## src/rtl/asi_rw_arb.sv

```systemverilog
// ---------------------------------------------------------------------------
// asi_rw_arb
//   Arbitrates ownership of a single user-memory port between a read side
//   and a write side. A side asks for ownership with its request, gets a
//   grant one cycle later, and keeps it until it issues its final beat.
//   Completed bursts are counted per side. Protocol violations raise a
//   sticky error flag.
//
// Handshake semantics (request / grant / beat):
//   - usr_xrequest is a level. It means "this side has work pending". It may
//     drop at any time, including in the same cycle as the first beat.
//   - usr_xgrant is a registered decode of the arbiter state. A side may only
//     issue beats (usr_xe) while its grant is high.
//   - usr_xlast qualifies usr_xe. The beat with both high is the final beat.
//     Ownership is released on the clock edge that samples that beat.
//
// Parameters
//   ASI_ARB : priority when both requests arrive while idle (0 = write, 1 = read)
//   CNTW    : width of the completed-burst counters (the counters wrap)
//
// Ports
//   usr_clk, usr_reset_n        : clock, and synchronous active-low reset
//   usr_rrequest/usr_re/usr_rlast : read-side request, beat, and last qualifier
//   usr_rgrant                  : read side owns the memory
//   usr_wrequest/usr_we/usr_wlast : write-side request, beat, and last qualifier
//   usr_wgrant                  : write side owns the memory
//   arb_err                     : sticky protocol-error flag
//   rd_bursts, wr_bursts        : completed-burst counters
//
// State visibility: the grant pair is a one-hot decode of the FSM state.
// IDLE = 00, RD = rgrant, WR = wgrant. A checker can rebuild the state from
// the two grants alone.
// ---------------------------------------------------------------------------
module asi_rw_arb #(
    parameter bit ASI_ARB = 1'b0,
    parameter int CNTW    = 16
) (
    input  logic            usr_clk,
    input  logic            usr_reset_n,
    input  logic            usr_rrequest,
    input  logic            usr_re,
    input  logic            usr_rlast,
    output logic            usr_rgrant,
    input  logic            usr_wrequest,
    input  logic            usr_we,
    input  logic            usr_wlast,
    output logic            usr_wgrant,
    output logic            arb_err,
    output logic [CNTW-1:0] rd_bursts,
    output logic [CNTW-1:0] wr_bursts
);

    typedef enum logic [1:0] {
        IDLE = 2'd0,
        RD   = 2'd1,
        WR   = 2'd2
    } arb_state_t;

    arb_state_t state;
    arb_state_t state_nxt;

    logic rd_done;
    logic wr_done;
    logic proto_err;

    // A last beat only completes a burst when it comes from the current
    // owner. Beats from the other side are errors and are otherwise ignored.
    assign rd_done = (state == RD) && usr_re && usr_rlast;
    assign wr_done = (state == WR) && usr_we && usr_wlast;

    assign proto_err = (usr_re && (state != RD)) ||
                       (usr_we && (state != WR)) ||
                       (usr_rlast && !usr_re)    ||
                       (usr_wlast && !usr_we);

    always_comb begin
        state_nxt = state;
        unique case (state)
            IDLE: begin
                if (usr_rrequest && usr_wrequest) begin
                    state_nxt = ASI_ARB ? RD : WR;
                end else if (usr_rrequest) begin
                    state_nxt = RD;
                end else if (usr_wrequest) begin
                    state_nxt = WR;
                end
            end
            RD: begin
                // On release, hand over to the other side first so that
                // neither side can starve the other.
                if (rd_done) begin
                    if (usr_wrequest) begin
                        state_nxt = WR;
                    end else if (usr_rrequest) begin
                        state_nxt = RD;
                    end else begin
                        state_nxt = IDLE;
                    end
                end
            end
            WR: begin
                if (wr_done) begin
                    if (usr_rrequest) begin
                        state_nxt = RD;
                    end else if (usr_wrequest) begin
                        state_nxt = WR;
                    end else begin
                        state_nxt = IDLE;
                    end
                end
            end
            default: state_nxt = IDLE;
        endcase
    end

    always_ff @(posedge usr_clk) begin
        if (!usr_reset_n) begin
            state     <= IDLE;
            arb_err   <= 1'b0;
            rd_bursts <= '0;
            wr_bursts <= '0;
        end else begin
            state <= state_nxt;
            if (rd_done) begin
                rd_bursts <= rd_bursts + CNTW'(1);
            end
            if (wr_done) begin
                wr_bursts <= wr_bursts + CNTW'(1);
            end
            if (proto_err) begin
                arb_err <= 1'b1;
            end
        end
    end

    // The grants decode the state register directly, so no input has a
    // combinational path to either grant.
    assign usr_rgrant = (state == RD);
    assign usr_wgrant = (state == WR);

endmodule

```

## config.mk

```make
export PLATFORM = asap7
export DESIGN_NAME = asi_rw_arb
export DESIGN_NICKNAME = d
export VERILOG_FILES = /design/src/rtl/asi_rw_arb.sv
export SDC_FILE = /design/constraint.sdc
export NUM_CORES = 1
export LEC_CHECK = 0
export BUFFER_PORTS_ARGS = -buffer_cell BUFx2_ASAP7_75t_R
export CAP_MARGIN = 20
export CORE_MARGIN = 1.2
export CORE_UTILIZATION = 39
export CORNER = TC
export CTS_CLUSTER_SIZE = 28
export DETAILED_ROUTE_END_ITERATION = 7
export PLACE_DENSITY = 0.69
export RECOVER_POWER = 50
export SLEW_MARGIN = 25
export SYNTH_ARGS = -nofsm -noshare
export SYNTH_HDL_FRONTEND = slang
export SYNTH_SLANG_ARGS = --single-unit
export TNS_END_PERCENT = 20
```

## constraint.sdc

```tcl
# times in ps, capacitances in fF
create_clock -name usr_clk -period 265 [get_ports usr_clk]
set_input_delay 53 -clock usr_clk [delete_from_list [all_inputs] [get_ports usr_clk]]
set_output_delay 53 -clock usr_clk [all_outputs]
set_load 2 [all_outputs]
```

Yosys cells after proc, flatten, opt, wreduce, memory -nomap -nowiden

Cells that the tools add are included.

Register bits after elaboration: 35
Input bits: 8
Output and inout port bits: 35
Word-level logic and storage cells: 39

$add $sub $neg: 2
Eq/ne operators: 7
Mux-type cells: 10
Reductions and logical operators: 16

Operator list:

| cell                  | number |
|---|---|
| $add 16x1->16 const B | 2 |
| $mux 2                | 8 |
| $logic_and 1x1->1     | 9 |
| $ne 2x1->1 const B    | 3 |
| $pmux 2 s3            | 1 |
| $ne 4x4->1 const B    | 1 |
| $logic_or 1x1->1      | 3 |
| $reduce_and 3->1      | 1 |
| $eq 2x1->1 const B    | 1 |
| $eq 2x2->1 const B    | 1 |
| $logic_not 1->1       | 2 |
| $logic_not 2->1       | 1 |
| $ne 2x2->1 const B    | 1 |
| $mux 1                | 1 |

Depth between registers and ports, before layout

Gate-level depths: netlist of run 1.

Word-level depth: 5
Mapped depth: 5
Depth with buffers taken out: 4

Worst setup path before layout of run 1

Ideal clock, no wire load.

Path kind: flip-flop to flip-flop
Start point: register state[1]
End point: register rd_bursts[6]
Setup time: 20.1 ps
Arrival: 225.7 ps
Required time: 244.9 ps
Path slack: 19.1 ps
Cell stages (with the launch flop): 6
Buffers on the path: 1
Clock period less this slack: 245.9 ps
Cell sequence: DFFHQNx1 > INVx2 > OR4x1 > BUFx3 > OAI21x1 > OA211x2

Word-level cells in the longest chain between the ends: 3

RTL lines:

| element                         | line | text |
|---|---|---|
| start, declared                 | 59   | `arb_state_t state;` |
| start signal, assigned          | 123  | `state <= state_nxt;` |
| $eq 2x1->1                      | 68   | `assign rd_done = (state == RD) && usr_re && usr_rlast;` |
| $logic_and 1x1->1 (2 in series) | 68   |  |
| end signal, assigned            | 125  | `rd_bursts <= rd_bursts + CNTW'(1);` |
| end, declared                   | 49   | `output logic [CNTW-1:0] rd_bursts,` |

No other way between the ends.
A chain may end at the register's enable or synchronous reset.

Worst setup path after layout of run 1

Start point: register state[0]
End point: output usr_rgrant

Word-level cells in the longest chain between the ends: 1

RTL lines:

| element       | line | text |
|---|---|---|
| $eq 2x1->1    | 138  | `assign usr_rgrant = (state == RD);` |
| end, declared | 43   | `output logic usr_rgrant,` |

No other way between the ends.

==> reports/results.txt, run 1 <==
Synth Net Count -> 238
Routed M2 length -> 221 µm
Ant. Diodes -> 0
Slew @ Worst Pin -> 94.85 ps
Gate Count Post-Synth -> 230
FP Rows -> 30
r2r setup slk -> 13 ps
number of synthesized register bits -> 35
via count -> 2214
final instance area -> 34.04 µm²
unrepaired setup endpoints after global routing -> false
Starting Density -> 40.93%
Max IR drop VDD -> 2502 µV
# hold bufs at CTS -> 0
clock buffer depth -> 2
leakage -> 33.40 nW
DR iter-0 viols -> 32
Worst Path Required -> 212 ps
top-area cell type share of the netlist area -> 36.78%
# IOs -> 43
Post-CTS Repair Setup Buffers -> 0
post-CTS sizing -> 0
first-pass iteration count of the detailed router -> 4
syn avg cell area -> 0.1206 µm²
vias in the first global route -> 2061
FMAX -> 3.957 GHz
routability cong. -> 0.5610
WL M4 -> 38 µm
Final Max Slew Viols -> 0
share of cells above drive strength 1 -> 41.32%
Worst R2R Path Depth -> 5
synth top area cells -> DFFHQNx1, INVx1, AND3x1
uppermost layer routed -> M5
Filler Cells Inserted -> 375
Min-Delay Path Depth -> 3
WL/cell -> 1.549 µm
Vias/cell -> 6.362
H-Tree Level Count -> 2
Arr. time, crit path -> 200 ps
grt total ovfl -> 0
crit path time final -> 252.7 ps
HPWL Detailed -> 410 µm
cell with the most instances after synthesis -> INVx1
post-synthesis sequential area ratio -> 36.78%
Reg clk slew, reported paths -> 39 ps
Num CTS Buffers -> 5
Die X -> 10.83 µm
setup_tns -> 0 ps
largest net degree at the start of global routing -> 29
most common library cells after synthesis -> INVx1, DFFHQNx1, AND3x1
slew margin rel. -> 70.36%
nature of the critical path endpoint -> output port
yosys warns -> 1
Core Region -> 67.80 µm²
Post-Syn Area -> 27.75 µm²
Max FO, Critical Path -> 8
CTS Sinks -> 35
DRT antenna net count -> 0
Worst Clk Skew -> 6.122 ps
Final Hold Viols -> 0
Reg area -> 10.21 µm²
critical path launch point type -> flop
footprint of the multi-input gates -> 15.06 µm²
Die Y -> 10.83 µm
Hold Path End -> state[0]
die area -> 117.4 µm²
CTS root buf -> BUFx2
r2r startpoint -> rd_bursts[1]
WL final -> 539 µm
Crit Path Class -> reg2out
area leader, netlist -> DFFHQNx1
Worst Hold Class -> in2reg
fin crit share -> 95.37%
global-route wire length before repair -> 893 µm
Netlist cell types -> 30
Layout area overhead -> 22.70%
# DRC -> 0
cell area power density -> 8201 nW/µm²
final setup vio count -> 0
ys flop type -> DFFHQNx1
Nets -> 295
later-pin clock latency in the skew report -> 54 ps
Buffers on Ports -> 42
GRT Total Usage -> 5.539%
Placed Instance Area -> 33.37 µm²
Post-synth ARST share -> 0%
CTS tree -> done
Worst R2R End -> rd_bursts[14]
length of routed M3 wiring -> 253 µm
MaxCap Viol Count -> 0
status -> finished, final reports clean
hold path startpoint -> usr_rrequest
[worst max path at each step]
stage / startpoint / end / slack (ps) / cells after the start
2_1_floorplan: state[1] / rd_bursts[6] / 19 / 5
3_3_place_gp: usr_re / rd_bursts[14] / 10 / 5
3_5_place_dp: usr_re / rd_bursts[14] / 8 / 5
4_1_cts: wr_bursts[3] / wr_bursts[7] / 7 / 4
5_1_grt: state[0] / usr_rgrant / 2 / 3
6_report: state[0] / usr_rgrant / 12 / 3
[logic make-up after synthesis]
group | Yosys count | share of synthesized area [%]
simple gates | 100 | 33.79
buf+inv | 48 | 8.986
compound gates | 42 | 17.55
flops | 35 | 36.78
xor+xnor | 5 | 2.890
[critical path, cell delays in order (launching register included)]
cell	delay [ps]
DFFHQNx1	59
INVx1	33
AND2x2	31
BUFx2	21
[placed cells by master, fill, tap and decap left out]
master     n
BUFx2     53
INVx1     37
DFFHQNx1  35
AND3x1    18
AND2x2    16
NOR2x1    14
OR4x1     13
OR3x1     13
AO21x1    12
BUFx3     11
OA21x2     8
OR2x2      7
OA211x2    6
AND5x1     6
OAI21x1    6
XNOR2x2    5
NAND2x1    4
OR5x1      3
AND4x1     3
OA31x2     3
AO21x2     2
INVx2      1
OR5x2      1
AO22x1     1
AO32x1     1
NOR3x1     1
OAI22x1    1
AO31x2     1
OR4x2      1
AOI21x1    1
BUFx10     1
INVx5      1
INVx3      1
BUFx6f     1
[metrics by stage]
step / hold slack, ps / instances / worst slack (ps) / util, % / total power [mW]
6_report: 35.38 / 348 / 12.26 / 50.22 / 0.2792
2_1_floorplan: 58.95 / 230 / 19.13 / - / 0.1822
4_1_cts: 34.21 / 348 / 6.762 / 50.32 / 0.2810
3_3_place_gp: 62.64 / 340 / 9.764 / 49.23 / 0.1900
5_1_grt: 33.75 / 348 / 1.779 / 50.22 / 0.2860
3_5_place_dp: 64.55 / 340 / 7.665 / 49.23 / 0.1900
[where the power goes]
part	total (mW)	switching (mW)	internal, mW
sequential	0.158	0.000821	0.157
combinational	0.0250	0.0140	0.0110
clock	0.0966	0.0576	0.0390
[state kept, by name, indices dropped and copies added (netlist names)]
name       cells
rd_bursts     16
wr_bursts     16
state          2
arb_err        1
[layout make-up]
cell class,count,share of cell area (%)
inverter,38,4.925
multi-input combinational,147,44.24
sequential,35,29.98
timing repair buffer,60,13.53
clock inverter,2,0.5139
tap,60,5.139
clock buffer,6,1.670
[per-layer routing]
layer	track usage, %	vias up
M1	-	907
M2	11.82	1157
M3	10.70	114
M4	1.895	36
M5	2.614	0
M6	0	0
M7	0	-
Note: power is estimated with default switching activity, not from simulation.
==> inputs of run 2 (changes only) <==
Clock period 265 ps to 241 ps, I/O delays scaled along.
==> run 2 against run 1 <==
  * The run now ends with setup timing unresolved
  * Utilization grew 2.5 points
  * Die area is the same
  * Flip-flop and latch count is the same
  * Routed wire length grew 3.9%
  * Highest routed layer unchanged
  * Total power grew 10%
  * Largest power group unchanged
  * Non-clock buffer count grew 15
  * Critical endpoint is now usr_wgrant
  * Hold slack lost 3.6 ps
  * Design area grew 5.0%
  * Largest cell class unchanged
  * Sequential power grew 10%
  * Global-route usage grew 0.11 points
==> reports/results.txt, run 2 (synthesis gave the netlist of run 1 again) <==
Tot Pwr -> 307.7 µW (+10%)
Logic pwr share -> 11.7% (+2.7 points)
# hold bufs at CTS -> 0 (unchanged)
FMAX -> 4.130 GHz
CTS tree -> done
GRT Total Usage -> 5.646% (+0.11 points)
Final Hold Viols -> 0 (unchanged)
most common cell after layout, fill and taps aside -> BUFx2
Cell Int Power -> 232.2 µW (+12%)
crit path time final -> 242.1 ps
leakage -> 36.90 nW (+10%)
Crit path largest cell delay -> 74 ps (+15 ps)
DR iter-0 viols -> 41 (+28%)
Reg clk slew, reported paths -> 34 ps (-5 ps)
H-Tree Level Count -> 2 (unchanged)
CTS Sinks -> 35 (unchanged)
# DRC -> 0 (unchanged)
Top Registers -> rd_bursts x16, wr_bursts x16, state x2
Die X -> 10.83 µm (unchanged)
Worst Hold Class -> in2reg
final worst slack -> -1.124 ps (-13.39 ps)
share of cells above drive strength 1 -> 44.55% (+3.2 points)
grt total ovfl -> 0 (unchanged)
setup_tns -> -1.124 ps (-1.124 ps)
final setup vio count -> 1 (+1)
CP max-delay cell -> DFFHQNx2
fin crit share -> 100.5%
die area -> 117.4 µm² (unchanged)
CP cell instances -> INVx2 > BUFx6f > AND2x4 > BUFx6f
Die Y -> 10.83 µm (unchanged)
final instance area -> 35.75 µm² (+5.0%)
commonest non-fill, non-tap cells in the layout -> BUFx2, INVx1, DFFHQNx1, BUFx3, AND3x1
WL/cell -> 1.543 µm (-0.40%)
WL final -> 560 µm (+3.9%)
routability cong. -> 0.5490 (-2.1%)
vias in the first global route -> 2115 (+2.6%)
Layout area overhead -> 28.85%
switching power -> 75.51 µW (+4.2%)
Arr. time, crit path -> 194 ps (-6 ps)
Placed Instance Area -> 34.38 µm² (+3.0%)
Worst Path Required -> 193 ps (-19 ps)
status -> finished with violations
Routed M2 length -> 239 µm (+8.1%)
global-route wire length before repair -> 906 µm (+1.5%)
Max IR drop VDD -> 2052 µV (-18%)
failing checks -> setup timing
Crit Path Class -> reg2out
MaxCap Viol Count -> 0 (unchanged)
Ant. Diodes -> 0 (unchanged)
Num CTS Buffers -> 5 (unchanged)
slew margin rel. -> 81.14% (+11 points)
Critical Path Most Common Cell -> BUFx6f
CTS root buf -> BUFx2
length of routed M3 wiring -> 256 µm (+1.2%)
FP Rows -> 30 (unchanged)
Sw Share -> 24.54% (-1.4 points)
Nets -> 310 (+5.1%)
via count -> 2278 (+2.9%)
Min-Delay Path Depth -> 2 (-1)
# IOs -> 43 (unchanged)
Starting Density -> 40.93% (unchanged)
nature of the critical path endpoint -> output port
Buffers on Ports -> 42 (unchanged)
clock share of power -> 31.7% (-2.9 points)
fin cells -> 363 (+4.3%)
Final Max Slew Viols -> 0 (unchanged)
critical path launch point type -> flop
later-pin clock latency in the skew report -> 52 ps (-2 ps)
first-pass iteration count of the detailed router -> 2 (-2)
HPWL Detailed -> 431.9 µm (+5.3%)
dpl cells -> 350 (+2.9%)
largest net degree at the start of global routing -> 19 (-34%)
Reg power frac -> 56.6% (+0.2 points)
cell area power density -> 8608 nW/µm² (+5.0%)
Core Region -> 67.80 µm² (unchanged)
WL M4 -> 48 µm (+26%)
Max FO, Critical Path -> 4 (-4)
Slew @ Worst Pin -> 60.37 ps (-34.48 ps)
Worst R2R Path Depth -> 6 (+1)
clock buffer depth -> 2 (unchanged)
unrepaired setup endpoints after global routing -> true
Vias/cell -> 6.275 (-1.4%)
DRT antenna net count -> 0 (unchanged)
Worst Clk Skew -> 4.222 ps (-1.900 ps)
Place WS -> 4.252 ps (-3.412 ps)
[run 2: changes by cell type in the layout (fill, tap and decap cells not counted), sizes merged]
cell and change:
BUF +17, INV -2
[run 2: through the flow]
stage	util, %	hold WS, ps
2_1_floorplan	-	58.95
3_3_place_gp	50.71	65.49
3_5_place_dp	50.71	64.61
4_1_cts	52.56	31.25
5_1_grt	52.73	30.57
6_report	52.73	31.74
[run 2: path summary, 6_finish.rpt]
check	to	slack [ps]	from
worst max-delay path	usr_wgrant	-1	state[1]
worst min-delay path	rd_bursts[15]	32	usr_reset_n
worst max register to register	rd_bursts[13]	2	rd_bursts[2]
worst min register to register	wr_bursts[11]	63	wr_bursts[11]
[run 2: repair_timing]
action,4_1_cts,5_1_grt
pin swaps,0,3
setup buffers,3,2
resized for setup,8,1
setup endpoints to repair,2,11
[run 2: power groups by stage]
stage | Combinational (mW) | Sequential (mW) | Clock [mW]
finish | 0.0361 | 0.174 | 0.0975
global route | 0.0377 | 0.174 | 0.104
CTS | 0.0347 | 0.174 | 0.0992
detailed placement | 0.0288 | 0.182 | 0
global placement | 0.0288 | 0.182 | 0
floorplan | 0.0180 | 0.182 | 0
[run 2: metal layers]
layer  share of wire (%)  track usage, %
M2                    43           12.83
M3                    46           10.65
M4                   8.6           2.527
M5                   2.9           1.514
M6                     0               0
M7                     0               0
[run 2: final cells by class]
| cell class | count | area [µm²] |
|---|---|---|
| repair buffers | 75 | 6.255 |
| flip-flops and latches | 35 | 10.22 |
| well taps | 60 | 1.750 |
| clock buffers | 8 | 0.6707 |
| multi-input cells | 147 | 15.16 |
| fillers | 378 | 32.05 |
| inverters | 38 | 1.691 |
[run 2: worst max-delay path: cells and delay by family, from the launching register on]
family                 cells  cell delay, ps
flip-flops                 1              74
buffers and inverters      3              49
AND/OR/NAND/NOR            1              18
==> inputs of run 3 (changes only) <==
==> constraint.sdc (replaced) <==
# times in ps, capacitances in fF
create_clock -name usr_clk -period 241 [get_ports usr_clk]
set_input_delay 24.1 -clock usr_clk [delete_from_list [all_inputs] [get_ports usr_clk]]
set_output_delay 24.1 -clock usr_clk [all_outputs]
set_load 2 [all_outputs]
==> run 3 against run 2 <==
  * The flow now finishes without violations
  * Die area unchanged
  * Largest power group is now the clock network
  * Critical endpoint is now rd_bursts[13]
  * Design area grew 2.1%
  * Total power grew 26%
  * Global-route usage up 0.13 points
  * Register-to-register slack about the same
  * Critical path depth is 2 higher
  * Worst setup slack gained 3.7 ps
==> reports/results.txt, run 3 (synthesis gave the netlist of run 1 again) <==
H-Tree Level Count -> 2 (unchanged)
r2r startpoint -> rd_bursts[2]
routability cong. -> 0.5386 (-1.9%)
CP max-delay cell -> DFFHQNx1
Layout area overhead -> 31.58%
critical path launch point type -> flop
nature of the critical path endpoint -> flop
crit path time final -> 238.4 ps (-3.689 ps)
global-route wire length before repair -> 932 µm (+2.9%)
status -> finished, final reports clean
# IOs -> 43 (unchanged)
fin crit share -> 98.94% (-1.5 points)
worst path bufs/invs -> 2 (-1)
Crit Path Class -> reg2reg
Nets -> 308 (-0.65%)
FP Rows -> 30 (unchanged)
final core utilization -> 53.85% (+1.1 points)
DR iter-0 viols -> 59 (+44%)
Tot Pwr -> 387.9 µW (+26%)
Crit path largest cell delay -> 65 ps (-9 ps)
MaxCap Viol Count -> 0 (unchanged)
via count -> 2245 (-1.4%)
Final Max Slew Viols -> 0 (unchanged)
CTS Sinks -> 35 (unchanged)
Worst Hold Class -> in2reg
Worst Path Required -> 283 ps (+90 ps)
Min-Delay Path Depth -> 3 (+1)
hold path startpoint -> usr_rrequest
Top delay family on crit path -> simple AND/OR/NAND/NOR gates
Worst R2R Path Depth -> 6 (unchanged)
Vias/cell -> 6.219 (-0.90%)
slew margin rel. -> 63.99% (-17 points)
CP cell instances -> BUFx3 > NOR3x1 > AND4x1 > BUFx6f > AND5x2 > OA21x2
Max FO, Critical Path -> 5 (+1)
Max IR drop VDD -> 5182 µV (+150%)
WL/cell -> 1.557 µm (+0.91%)
Num CTS Buffers -> 5 (unchanged)
FMAX -> 4.194 GHz (+1.5%)
CTS tree -> done
Slew @ Worst Pin -> 115.2 ps (+54.85 ps)
Ant. Diodes -> 0 (unchanged)
Die X -> 10.83 µm (unchanged)
Buffers on Ports -> 42 (unchanged)
GRT Total Usage -> 5.779% (+0.13 points)
setup_tns -> 0 ps (+1.124 ps)
unrepaired setup endpoints after global routing -> true
Final Hold Viols -> 0 (unchanged)
Starting Density -> 40.93% (unchanged)
most common cell after layout, fill and taps aside -> BUFx2
commonest non-fill, non-tap cells in the layout -> BUFx2, INVx1, DFFHQNx1, BUFx3, AND3x1
DRT antenna net count -> 0 (unchanged)
HPWL Detailed -> 423.7 µm (-1.9%)
first-pass iteration count of the detailed router -> 2 (unchanged)
leakage -> 38.25 nW (+3.6%)
largest net degree at the start of global routing -> 33 (+14)
Core Region -> 67.80 µm² (unchanged)
Top Registers -> rd_bursts x16, wr_bursts x16, state x2
vias in the first global route -> 2147 (+1.5%)
later-pin clock latency in the skew report -> 54 ps (+2 ps)
die area -> 117.4 µm² (unchanged)
Arr. time, crit path -> 280 ps (+86 ps)
Worst R2R End -> rd_bursts[13]
fin cells -> 361 (-0.55%)
cell area power density -> 10630 nW/µm² (+23%)
WL final -> 562 µm (+0.36%)
Hold Path End -> state[0]
# hold bufs at CTS -> 0 (unchanged)
dpl cells -> 350 (unchanged)
share of cells above drive strength 1 -> 44.85% (+0.30 points)
r2r setup slk -> 3 ps (about the same)
Die Y -> 10.83 µm (unchanged)
# DRC -> 0 (unchanged)
Reg clk slew, reported paths -> 35 ps (about the same)
grt total ovfl -> 0 (unchanged)
final setup vio count -> 0 (-1)
clock buffer depth -> 2 (unchanged)
Worst Clk Skew -> 4.871 ps (+0.6490 ps)
CTS root buf -> BUFx2
## run 3: per-stage QoR
| step | setup WS, ps | cell area (µm²) | hold slack (ps) |
|---|---|---|---|
| global route | -6.217 | 36.51 | 6.797 |
| finish | 2.565 | 36.51 | 10.21 |
| global placement | 6.390 | 34.44 | 64.52 |
| detailed placement | 2.638 | 34.44 | 64.66 |
| floorplan | -4.291 | 27.82 | 50.83 |
| CTS | 0.3710 | 35.88 | 8.140 |
## run 3: per-layer routing
layer / wire, µm / global-route usage [%]
M4: 44 / 2.394
M7: 0 / 0
M3: 266 / 11.32
M5: 15 / 1.548
M2: 236 / 12.81
M6: 0 / 0
## run 3: worst reg2reg max path: cells and delay by family, from the launching register on
family / cells / stage delay (ps)
simple gates: 3 / 91
flops: 1 / 65
buf+inv: 2 / 49
compound gates: 1 / 22
## run 3: layout make-up
class | count | area (µm²)
Fill cell | 369 | 31.29
Multi-Input combinational cell | 147 | 15.40
Sequential cell | 35 | 10.22
Timing Repair Buffer | 73 | 5.992
Tap cell | 60 | 1.750
Inverter | 38 | 1.706
Clock buffer | 8 | 1.443
## run 3: worst max path at each step
stage	cells past startpoint	to	startpoint	slack (ps)
3_3_place_gp	5	wr_bursts[6]	wr_bursts[3]	6
4_1_cts	6	rd_bursts[13]	rd_bursts[2]	0.4
6_report	6	rd_bursts[13]	rd_bursts[2]	3
5_1_grt	6	rd_bursts[13]	rd_bursts[2]	-6
2_1_floorplan	5	wr_bursts[6]	wr_bursts[2]	-4
3_5_place_dp	6	rd_bursts[13]	rd_bursts[2]	3
## run 3: timing repair
item	in CTS	in global routing
setup buffers	0	2
gates resized for setup	0	4
endpoints found under the setup margin	0	7
## run 3: power breakdown
group / internal (mW) / total, mW / switching (mW)
registers: 0.173 / 0.174 / 0.00134
clock network: 0.120 / 0.185 / 0.0640
logic: 0.0140 / 0.0295 / 0.0155
total: 0.307 / 0.388 / 0.0808
